**config.mk**
```make
export PLATFORM = ihp-sg13g2
export DESIGN_NAME = bcd_seg_scan
export DESIGN_NICKNAME = d
export VERILOG_FILES = /design/src/rtl/bcd_seg_scan.sv
export SDC_FILE = /design/constraint.sdc
export NUM_CORES = 1
export LEC_CHECK = 0
export BUFFER_PORTS_ARGS = -buffer_cell sg13g2_buf_2
export CORE_ASPECT_RATIO = 0.8
export CORE_UTILIZATION = 30
export DETAILED_ROUTE_END_ITERATION = 10
export SLEW_MARGIN = 20
export SYNTH_ARGS = -nofsm -noshare
export SYNTH_HDL_FRONTEND = slang
export SYNTH_SLANG_ARGS = --single-unit
```
**constraint.sdc**
```tcl
create_clock -name clk -period 1.3 [get_ports clk]
set_input_delay 0.065 -clock clk [delete_from_list [all_inputs] [get_ports clk]]
set_output_delay 0.065 -clock clk [all_outputs]
set_load 0.1 [all_outputs]
```
**src/rtl/bcd_seg_scan.sv**
```systemverilog
`default_nettype none
// +----------------------------------------------------------------------------+
// | Module   : bcd_seg_scan                                                    |
// | Brief    : Double-buffered, blank-slotted 7-seg scanner for packed BCD.    |
// |            Optional macro BCD_SEG_LZB_EN enables leading-zero blanking.    |
// | Revision : 1.0  initial release                                            |
// +----------------------------------------------------------------------------+
module bcd_seg_scan #(
  parameter int DIGITS   = 4,
  parameter int PRESCALE = 1000
) (
  input  logic                  clk,
  input  logic                  rst,
  input  logic                  load,
  input  logic [4*DIGITS-1:0]   bcd_in,
  output logic [6:0]            seg_n,
  output logic [DIGITS-1:0]     an_n,
  output logic                  frame_tick
);

  localparam int PW = $clog2(PRESCALE);
  localparam int IW = (DIGITS > 1) ? $clog2(DIGITS) : 1;
  localparam logic [6:0]    C_SEG_BLANK = 7'h7F;
  localparam logic [PW-1:0] C_PCNT_LAST = PW'(PRESCALE - 1);
  localparam logic [IW-1:0] C_IDX_LAST  = IW'(DIGITS - 1);

  logic [PW-1:0]         r_pcnt;
  logic [IW-1:0]         r_idx;
  logic [4*DIGITS-1:0]   r_pend;
  logic                  r_pend_v;
  logic [4*DIGITS-1:0]   r_disp;

  logic                  w_pwrap;
  logic                  w_boundary;
  logic [3:0]            w_digit [DIGITS];
  logic [3:0]            w_cur;
  logic [6:0]            w_seg_next;
  logic [DIGITS-1:0]     w_an_next;

  function automatic logic [6:0] seg_decode(input logic [3:0] d);
    case (d)
      4'd0:    seg_decode = 7'h40;
      4'd1:    seg_decode = 7'h79;
      4'd2:    seg_decode = 7'h24;
      4'd3:    seg_decode = 7'h30;
      4'd4:    seg_decode = 7'h19;
      4'd5:    seg_decode = 7'h12;
      4'd6:    seg_decode = 7'h02;
      4'd7:    seg_decode = 7'h78;
      4'd8:    seg_decode = 7'h00;
      4'd9:    seg_decode = 7'h10;
      default: seg_decode = 7'h3F;
    endcase
  endfunction

  assign w_pwrap    = (r_pcnt == C_PCNT_LAST);
  assign w_boundary = w_pwrap && (r_idx == C_IDX_LAST);

  generate
    for (genvar i = 0; i < DIGITS; i++) begin : g_digit
      assign w_digit[i] = r_disp[4*i +: 4];
    end
  endgenerate

  assign w_cur = w_digit[r_idx];

`ifdef BCD_SEG_LZB_EN
  // w_blank[k]: digit k and every digit above it are zero; digit 0 is never blanked.
  logic [DIGITS-1:0] w_blank;
  assign w_blank[0] = 1'b0;
  generate
    for (genvar i = 1; i < DIGITS; i++) begin : g_lzb
      if (i == DIGITS - 1) begin : g_top
        assign w_blank[i] = (w_digit[i] == 4'd0);
      end else begin : g_mid
        assign w_blank[i] = (w_digit[i] == 4'd0) && w_blank[i+1];
      end
    end
  endgenerate
`endif

  // Slot pcnt==0 is a dark gap between digits to suppress ghosting.
  always_comb begin
    w_seg_next = C_SEG_BLANK;
    w_an_next  = '1;
    if (r_pcnt != '0) begin
      w_an_next  = ~(DIGITS'(1) << r_idx);
      w_seg_next = seg_decode(w_cur);
`ifdef BCD_SEG_LZB_EN
      if (w_blank[r_idx]) begin
        w_seg_next = C_SEG_BLANK;
      end
`endif
    end
  end

  always_ff @(posedge clk or posedge rst) begin
    if (rst) begin
      r_pcnt     <= '0;
      r_idx      <= '0;
      r_pend     <= '0;
      r_pend_v   <= 1'b0;
      r_disp     <= '0;
      seg_n      <= C_SEG_BLANK;
      an_n       <= '1;
      frame_tick <= 1'b0;
    end else begin
      r_pcnt <= w_pwrap ? '0 : r_pcnt + 1'b1;
      if (w_pwrap) begin
        r_idx <= (r_idx == C_IDX_LAST) ? '0 : r_idx + 1'b1;
      end
      // A load on the boundary bypasses the pending buffer and drops any older value.
      if (w_boundary) begin
        r_pend_v <= 1'b0;
        if (load) begin
          r_disp <= bcd_in;
        end else if (r_pend_v) begin
          r_disp <= r_pend;
        end
      end else if (load) begin
        r_pend   <= bcd_in;
        r_pend_v <= 1'b1;
      end
      seg_n      <= w_seg_next;
      an_n       <= w_an_next;
      frame_tick <= w_boundary;
    end
  end

endmodule
`default_nettype wire
```
==> impl_metrics.env, run 1 <==
export IMPL_status="complete, but fails checks"
export IMPL_violations="fanout limit"
export IMPL_synth_distinct_cells=28
export IMPL_grt_util_all_layers=0.04099
export IMPL_cts_buffer_depth=2
export IMPL_cp_data_required_time_ns=1.47
export IMPL_max_freq_mhz=817.9
export IMPL_netlist_area_um2=4870
export IMPL_initial_util=0.3127
export IMPL_highest_metal_layer_with_signal_wires="Metal4"
export IMPL_cts_tree="built"
export IMPL_place_gp_congestion=0.4772
export IMPL_tritoncts_num_buffers=17
export IMPL_setup_slack_ns=0.07738
export IMPL_synth_top_cell_area_share=0.5734
export IMPL_chipHeight_um=149.0
export IMPL_antenna_cells=0
export IMPL_cts_sinks=57
export IMPL_synthesis_instances=212
export IMPL_timing_hold_worst_class="in2reg"
export IMPL_placed_cells_incl_taps=261
export IMPL_grt_setup_unrepaired="no"
export IMPL_ys_seq_elements=57
export IMPL_period_minus_slack_ns=1.223
export IMPL_synth_area_top_cells="dfrbpq_1 57%, mux2_1 18%, mux4_1 3.1%, buf_8 2.4%, inv_1 2.0%"
export IMPL_cts_repair_resize_count=0
export IMPL_placement_cell_area_um2=5267
export IMPL_finish_cell_count_without_fillers=301
export IMPL_number_of_antenna_violations_at_the_first_check_in_global_routing=0
export IMPL_post_route_drc_count=0
export IMPL_wl_per_cell_um=24.07
export IMPL_finalSetupViolations=0
export IMPL_clk_latency_ns=0.29
export IMPL_fraction_of_layout_instances_using_a_drive_strength_above_1=0.1927
export IMPL_top_level_ports=31
export IMPL_crit_path_max_fanout=5
export IMPL_route_detailed_vias_per_inst=5.694
export IMPL_final_setup_tns_ns=0
export IMPL_buffer_ports_inserted=30
export IMPL_drv_fanout=1
export IMPL_ir_drop_mv=9.546
export IMPL_cap_violations=0
export IMPL_syn_mean_instance_area_um2=22.97
export IMPL_route_antenna_remaining_nets=0
export IMPL_first_global_vias=1923
export IMPL_grt_max_degree=17
export IMPL_worstRegToRegCells=6
export IMPL_skew_ns=0.01014
export IMPL_netlist_top_cell_by_area="dfrbpq_1"
export IMPL_chipWidth_um=177.4
export IMPL_worst_r2r_startpoint="r_pcnt[2]"
export IMPL_layout_cells_most_common="dfrbpq_1"
export IMPL_grt_remaining_overflow=0
export IMPL_cp_data_arrival_time_ns=1.40
export IMPL_worstReg2RegEnd="r_pend[5]"
export IMPL_synthToLayoutAreaGrowth_pct=29.69
export IMPL_worstSetupStartpointType="register"
export IMPL_cts_htree_levels=4
export IMPL_most_frequent_cells_in_the_layout="57 x dfrbpq_1, 48 x mux2_1, 32 x buf_2, 25 x inv_1, 24 x buf_1"
export IMPL_detailroute_wirelength_metal4_um=85
export IMPL_detailed_place_hpwl_um=5404
export IMPL_critical_path_class="reg2reg"
export IMPL_drv_slew=0
export IMPL_wl_um=7246
export IMPL_core_area_um2=15570
export IMPL_max_slew_margin_rel=0.9086
export IMPL_cellLeakagePower_nw=633.4
export IMPL_yosysWarnings=1
export IMPL_num_rows=29
export IMPL_critical_path_endpoint="r_pend[5]"
export IMPL_nets=315
export IMPL_die_area_um2=26430
export IMPL_drt_iter0_drc=101
export IMPL_drt_first_pass_iters=4
export IMPL_timing_final_crit_share=0.9405
export IMPL_clk_root_buffer_cell="buf_8"
export IMPL_reg2reg_setup_slack_ns=0.08
export IMPL_setup_worst_path_start="r_pcnt[2]"
export IMPL_worst_setup_hold_path_clk_slew_ns=0.03
export IMPL_power_density_nw_per_um2=803.2
export IMPL_yosysSeqAreaShare=0.5734
export IMPL_metal3_wirelength_um=3722
export IMPL_critPathCaptureType="register"
export IMPL_worstMarginPinSlew_ns=0.2291
export IMPL_wl_metal2_um=3438
export IMPL_hold_viol=0
export IMPL_postSynthNetCount=231
export IMPL_final_design_area_no_fill_um2=6316
export IMPL_n_tap_cell=0
export IMPL_post_place_ws_ns=0.08411
export IMPL_global_route_wire_length_before_repair_um=11840
export IMPL_post_cts_setup_buffers=0
export IMPL_detailroute_via_count=1714
## power breakdown
| group | switching, mW | internal [mW] | total, mW |
|---|---|---|---|
| sequential | 0.0140 | 2.37 | 2.38 |
| combinational | 0.0648 | 0.112 | 0.177 |
| clock | 0.659 | 1.85 | 2.51 |
| total | 0.738 | 4.33 | 5.07 |
## flip-flops by register name, summed over array words and instances, names as in the netlist
register / cells
r_disp: 16
r_pend: 16
r_pcnt: 10
seg_n: 7
an_n: 4
r_idx: 2
frame_tick: 1
r_pend_v: 1
## cell usage after synthesis
cell / n
or2_1: 3
and2_1: 3
xnor2_1: 4
or3_1: 1
mux4_1: 4
dfrbpq_1: 57
mux2_1: 48
nor2b_1: 3
a21o_1: 2
a221oi_1: 2
nor2_1: 8
nor3_1: 3
xor2_1: 6
nand4_1: 4
buf_16: 1
and3_1: 2
and3_2: 1
nand2_1: 8
inv_1: 18
nor2_2: 1
buf_8: 5
buf_2: 1
and4_1: 3
nand3_1: 3
o21ai_1: 6
a21oi_1: 5
buf_1: 7
nor4_1: 3
## timing repair
action                                 4_1_cts  5_1_grt
endpoints found under the hold margin       16        0
hold buffers                                16        0
setup endpoints to repair                    0        4
## cell families (layout without fill, tap and decap cells)
| kind of cell | count (synthesis) | after routing | share of synthesized area |
|---|---|---|---|
| and+or+nand+nor | 46 | 46 | 0.08905 |
| muxes | 52 | 52 | 0.2101 |
| AOI/OAI and AO/OA | 15 | 15 | 0.03167 |
| DFF | 57 | 57 | 0.5734 |
| buffers and inverters | 32 | 121 | 0.06595 |
| xor gates and xnor gates | 10 | 10 | 0.02981 |
## per-stage QoR
stage | power, mW | utilization | hold WS, ns
after detailed placement | 2.551 | 0.3382 | 0.2686
final | 5.073 | 0.4055 | 0.1401
after CTS | 5.120 | 0.4055 | 0.1176
after floorplan | 2.497 | - | 0.1962
after global routing | 5.220 | 0.4055 | 0.1295
after global placement | 2.550 | 0.3382 | 0.2700
## how the worst min path moves through the flow
stage / startpoint / end / slack [ns] / cells past startpoint
2_1_floorplan: bcd_in[0] / r_pend[0] / 0.20 / 1
3_3_place_gp: bcd_in[5] / r_pend[5] / 0.27 / 2
3_5_place_dp: bcd_in[1] / r_pend[1] / 0.27 / 2
4_1_cts: load / r_pend_v / 0.12 / 3
5_1_grt: load / r_disp[2] / 0.13 / 3
6_report: load / r_pend_v / 0.14 / 3
## worst max-delay path, cell delays in order (launching register included)
cell and delay (ns):
dfrbpq_1 0.21, and3_2 0.18, nand4_1 0.14, o21ai_1 0.18, buf_8 0.13, buf_4 0.11, mux2_1 0.16
## cell type report
cell class | instances | area [um2]
inverter | 18 | 97.98
sequential | 57 | 2792
timing repair buffer | 79 | 881.8
clock buffer | 17 | 749.3
clock inverter | 7 | 38.10
multi-input combinational | 123 | 1756
fill | 914 | 9259
## per-layer routing
layer,vias up,global-route usage
Metal5,-,0
Metal4,0,0.0005185
Metal3,15,0.07771
Metal2,744,0.08607
Metal1,955,-
No activity file was read; power rests on OpenSTA's default activity.
==> inputs of run 2 (changes only) <==
Settings changed: CORE_ASPECT_RATIO 0.8 to 0.9.
==> run 2 against run 1 <==
  * The run still ends with fanout limit unresolved
  * Count of clock-buffer cells in the layout unchanged
  * Combinational power about the same
  * Wire length up 0.70%
  * Highest routed layer unchanged
==> impl_metrics.env, run 2 (synthesized netlist as in run 1, its figures left out) <==
export IMPL_num_rows=31
export IMPL_setup_worst_path_start="r_pcnt[2]"
export IMPL_timing_hold_worst_class="in2reg"
export IMPL_wl_um=7297
export IMPL_chipWidth_um=169.3
export IMPL_critical_path_most_common_cell="and4_1"
export IMPL_antenna_cells=0
export IMPL_finalSetupViolations=0
export IMPL_placement_cell_area_um2=5244
export IMPL_grt_setup_unrepaired="yes"
export IMPL_critical_path_class="reg2reg"
export IMPL_worstSetupStartpointType="register"
export IMPL_detailed_place_hpwl_um=5283
export IMPL_grt_max_degree=17
export IMPL_final_design_area_no_fill_um2=5935
export IMPL_post_route_drc_count=0
export IMPL_worstPathCellList="and3_2 > and4_1 > and4_1 > buf_2 > mux2_1"
export IMPL_synthToLayoutAreaGrowth_pct=21.87
export IMPL_buffer_ports_inserted=30
export IMPL_drt_iter0_drc=84
export IMPL_period_minus_slack_ns=1.236
export IMPL_number_of_antenna_violations_at_the_first_check_in_global_routing=0
export IMPL_global_route_wire_length_before_repair_um=11800
export IMPL_critical_path_max_stage_delay_ns=0.21
export IMPL_cts_repair_resize_count=0
export IMPL_cts_buffer_depth=2
export IMPL_cellLeakagePower_nw=650.6
export IMPL_route_antenna_remaining_nets=0
export IMPL_drv_slew=0
export IMPL_worst_setup_hold_path_clk_slew_ns=0.03
export IMPL_skew_ns=0.003510
export IMPL_status="complete, but fails checks"
export IMPL_worstMarginPinSlew_ns=0.2358
export IMPL_max_slew_margin_rel=0.9059
export IMPL_max_freq_mhz=809.0
export IMPL_min_delay_start="load"
export IMPL_critPathCaptureType="register"
export IMPL_n_tap_cell=0
export IMPL_cp_data_arrival_time_ns=1.45
export IMPL_die_area_um2=26390
export IMPL_drv_fanout=1
export IMPL_cap_violations=0
export IMPL_cts_htree_levels=4
export IMPL_largest_registers="r_disp x16, r_pend x16, r_pcnt x10"
export IMPL_critPathSlowestCell="dfrbpq_1"
export IMPL_nets=316
export IMPL_violations="fanout limit"
export IMPL_worst_r2r_startpoint="r_pcnt[2]"
export IMPL_tritoncts_num_buffers=17
export IMPL_crit_path_max_fanout=7
export IMPL_clk_latency_ns=0.33
export IMPL_clk_root_buffer_cell="buf_4"
export IMPL_power_density_nw_per_um2=675.3
export IMPL_drt_first_pass_iters=4
export IMPL_ir_drop_mv=9.462
export IMPL_p_total_mw=4.008
export IMPL_chipHeight_um=155.9
export IMPL_top_level_ports=31
export IMPL_wl_per_cell_um=24.16
export IMPL_fraction_of_layout_instances_using_a_drive_strength_above_1=0.1987
export IMPL_final_setup_tns_ns=0
export IMPL_core_area_um2=15690
export IMPL_cts_sinks=57
export IMPL_detailroute_via_count=1743
export IMPL_grt_util_all_layers=0.04080
export IMPL_route_detailed_vias_per_inst=5.772
export IMPL_most_frequent_cells_in_the_layout="57 x dfrbpq_1, 48 x mux2_1, 37 x buf_2, 25 x inv_1, 23 x buf_1"
export IMPL_grt_remaining_overflow=0
export IMPL_place_gp_congestion=0.4686
export IMPL_cts_tree="built"
export IMPL_layout_cells_most_common="dfrbpq_1"
export IMPL_first_global_vias=1942
export IMPL_post_cts_setup_buffers=0
export IMPL_hold_viol=0
export IMPL_timing_final_crit_share=0.9509
export IMPL_cp_data_required_time_ns=1.51
export IMPL_initial_util=0.3103
[run 2: what timing repair did]
item	CTS	global route
endpoints found under the setup margin	0	15
endpoints found under the hold margin	16	0
hold buffers	16	0
[run 2: worst max-delay path, delay by kind of cell, from the launching register on]
family / cells / cell delay, ns
AND/OR/NAND/NOR: 3 / 0.56
flip-flops: 1 / 0.21
multiplexers: 1 / 0.18
buffers and inverters: 1 / 0.17
[run 2: through the flow]
step	utilization	hold WS, ns	cells	setup slack (ns)
finish	0.3782	0.09637	302	0.06384
CTS	0.3782	0.08754	302	0.05446
global placement	0.3341	0.2533	262	0.09446
floorplan	-	0.1962	212	0.02793
detailed placement	0.3341	0.2620	262	0.06563
global route	0.3782	0.09063	302	-0.01859
[run 2: worst paths after layout]
check | end | depth (start not counted) | slack [ns]
setup / recovery | r_disp[2] | 5 | 0.06
hold reg to reg | an_n[0] | 1 | 0.27
hold / removal | r_pend_v | 3 | 0.1
setup reg to reg | r_disp[2] | 5 | 0.06
max in group asynchronous | r_disp[4] | 3 | 0.89
min in group asynchronous | r_pend[11] | 2 | 0.11
[run 2: metal layers]
metal / up-vias / wire, um / global-route usage
Metal3: 8 / 3409 / 0.06999
Metal4: 0 / 21 / 0
Metal5: - / 0 / 0
Metal2: 782 / 3867 / 0.09583
Metal1: 953 / - / -
[run 2: layout make-up]
type,instances,area [um2]
flip-flops and latches,57,2792
inverters,18,97.98
clock buffers,17,391.9
repair buffers,80,858.2
multi-input cells,123,1756
fillers,957,9758
clock inverters,7,38.10
[run 2: where the power goes]
| group | internal (mW) | switching (mW) |
|---|---|---|
| registers | 2.37 | 0.0142 |
| clock network | 0.941 | 0.506 |
| logic | 0.113 | 0.0667 |
==> inputs of run 3 (changes only) <==
Settings changed: CTS_BUF_LIST set to sg13g2_buf_4 sg13g2_buf_8 sg13g2_buf_16, MAX_ROUTING_LAYER set to Metal4, RECOVER_POWER set to 25.
==> run 3 against run 2 <==
  * The run still ends with fanout limit unresolved
  * Critical path depth unchanged
  * Via count about the same
  * Register-to-register slack hardly changed
  * Sequential share of layout area down 2.8 points
  * Die area stayed put
  * Sequential power is essentially flat
  * First-iteration DRC count down 18%
  * Global-route usage increased by 1.7 points
  * Final cell count up 0.66%
  * Largest power group is now clock
  * Highest routed layer unchanged
==> impl_metrics.env, run 3 (synthesized netlist as in run 1, its figures left out) <==
export IMPL_critPathCaptureType="register"
export IMPL_final_design_area_no_fill_um2=6309
export IMPL_fin_util=0.4020
export IMPL_wl_per_cell_um=23.81
export IMPL_wl_um=7239
export IMPL_route_detailed_vias_per_inst=5.737
export IMPL_clk_root_buffer_cell="buf_4"
export IMPL_max_freq_mhz=814.6
export IMPL_clk_latency_ns=0.45
export IMPL_layout_cells_most_common="dfrbpq_1"
export IMPL_core_area_um2=15690
export IMPL_cts_buffer_depth=2
export IMPL_cap_violations=0
export IMPL_largest_registers="r_disp x16, r_pend x16, r_pcnt x10"
export IMPL_tritoncts_num_buffers=17
export IMPL_cellLeakagePower_nw=639.2
export IMPL_cp_data_required_time_ns=1.63
export IMPL_violations="fanout limit"
export IMPL_nets=318
export IMPL_die_area_um2=26390
export IMPL_whs_path_depth=3
export IMPL_cts_htree_levels=4
export IMPL_status="complete, but fails checks"
export IMPL_worstRegToRegCells=5
export IMPL_most_frequent_cells_in_the_layout="57 x dfrbpq_1, 48 x mux2_1, 34 x buf_2, 25 x inv_1, 25 x buf_1"
export IMPL_final_setup_tns_ns=0
export IMPL_initial_util=0.3103
export IMPL_worstMarginPinSlew_ns=0.3241
export IMPL_drv_slew=0
export IMPL_drv_fanout=1
export IMPL_detailroute_via_count=1744
export IMPL_placement_cell_area_um2=5244
export IMPL_antenna_cells=0
export IMPL_chipHeight_um=155.9
export IMPL_skew_ns=0.007060
export IMPL_ir_drop_mv=4.488
export IMPL_hold_viol=0
export IMPL_n_tap_cell=0
export IMPL_worst_setup_hold_path_clk_slew_ns=0.03
export IMPL_buffer_ports_inserted=30
export IMPL_timing_hold_worst_class="in2reg"
export IMPL_cts_sinks=57
export IMPL_grt_util_all_layers=0.05742
export IMPL_route_antenna_remaining_nets=0
export IMPL_timing_final_crit_share=0.9443
export IMPL_power_density_nw_per_um2=808.1
export IMPL_first_global_vias=1999
export IMPL_drt_iter0_drc=69
export IMPL_post_route_drc_count=0
export IMPL_detailed_place_hpwl_um=5283
export IMPL_cts_tree="built"
export IMPL_place_gp_congestion=0.5806
export IMPL_post_cts_setup_buffers=0
export IMPL_crit_path_max_fanout=7
export IMPL_drt_first_pass_iters=4
export IMPL_top_level_ports=31
export IMPL_critical_path_class="reg2reg"
export IMPL_synthToLayoutAreaGrowth_pct=29.55
export IMPL_grt_setup_unrepaired="no"
export IMPL_period_minus_slack_ns=1.228
export IMPL_grt_max_degree=17
export IMPL_fraction_of_layout_instances_using_a_drive_strength_above_1=0.1908
export IMPL_global_route_wire_length_before_repair_um=12010
export IMPL_worstSetupStartpointType="register"
export IMPL_grt_remaining_overflow=0
export IMPL_num_rows=31
export IMPL_chipWidth_um=169.3
export IMPL_cp_data_arrival_time_ns=1.56
export IMPL_finalSetupViolations=0
export IMPL_number_of_antenna_violations_at_the_first_check_in_global_routing=0
export IMPL_max_slew_margin_rel=0.8707
-- run 3: changes by cell type in the layout (fill, tap and decap cells not counted), sizes merged --
cell	previous run	this run
dlygate4sd3	16	18
-- run 3: routing by layer --
| metal | GRT usage | wire length [um] | vias to the layer above |
|---|---|---|---|
| Metal1 | - | - | 961 |
| Metal2 | 0.09705 | 3829 | 777 |
| Metal3 | 0.07092 | 3404 | 6 |
| Metal4 | 0 | 5 | 0 |
| Metal5 | - | 0 | - |
-- run 3: layout make-up --
cell class | instances | area, um2
clock buffer | 17 | 740.3
fill | 923 | 9384
clock inverter | 7 | 38.10
timing repair buffer | 82 | 883.6
multi-input combinational | 123 | 1756
inverter | 18 | 97.98
sequential | 57 | 2792
-- run 3: where the power goes --
| part | internal, mW | total (mW) | switching, mW |
|---|---|---|---|
| sequential | 2.36 | 2.38 | 0.0144 |
| clock | 1.89 | 2.54 | 0.647 |
| combinational | 0.113 | 0.180 | 0.0669 |
| total | 4.37 | 5.10 | 0.729 |
-- run 3: final timing paths --
check	from	endpoint	slack, ns
worst max register to register	r_pcnt[2]	r_disp[2]	0.07
worst max-delay path	r_pcnt[2]	r_disp[2]	0.07
max in group asynchronous	rst	an_n[0]	0.46
min in group asynchronous	rst	r_pend[11]	0.34
worst min-delay path	bcd_in[5]	r_pend[5]	0.18
worst min register to register	r_idx[1]	an_n[0]	0.27
-- run 3: per-stage QoR --
stage | hold slack [ns] | instances | setup slack [ns] | total power [mW]
6_report | 0.1814 | 304 | 0.07243 | 5.098
5_1_grt | 0.1546 | 304 | 0.002807 | 5.262
4_1_cts | 0.1684 | 304 | 0.05236 | 5.156
3_5_place_dp | 0.2620 | 262 | 0.06563 | 2.552
3_3_place_gp | 0.2533 | 262 | 0.09446 | 2.549
2_1_floorplan | 0.1962 | 212 | 0.02793 | 2.497
-- run 3: repair_timing --
item | CTS | global route
hold buffers | 18 | 0
resized for setup | 0 | 2
endpoints found under the hold margin | 37 | 0
setup endpoints to repair | 0 | 10
-- run 3: worst max-delay path: stages, from the launching register on --
cell and delay, ns:
dfrbpq_1 0.21, and3_2 0.17, and4_1 0.18, and4_1 0.22, buf_4 0.16, mux2_1 0.17
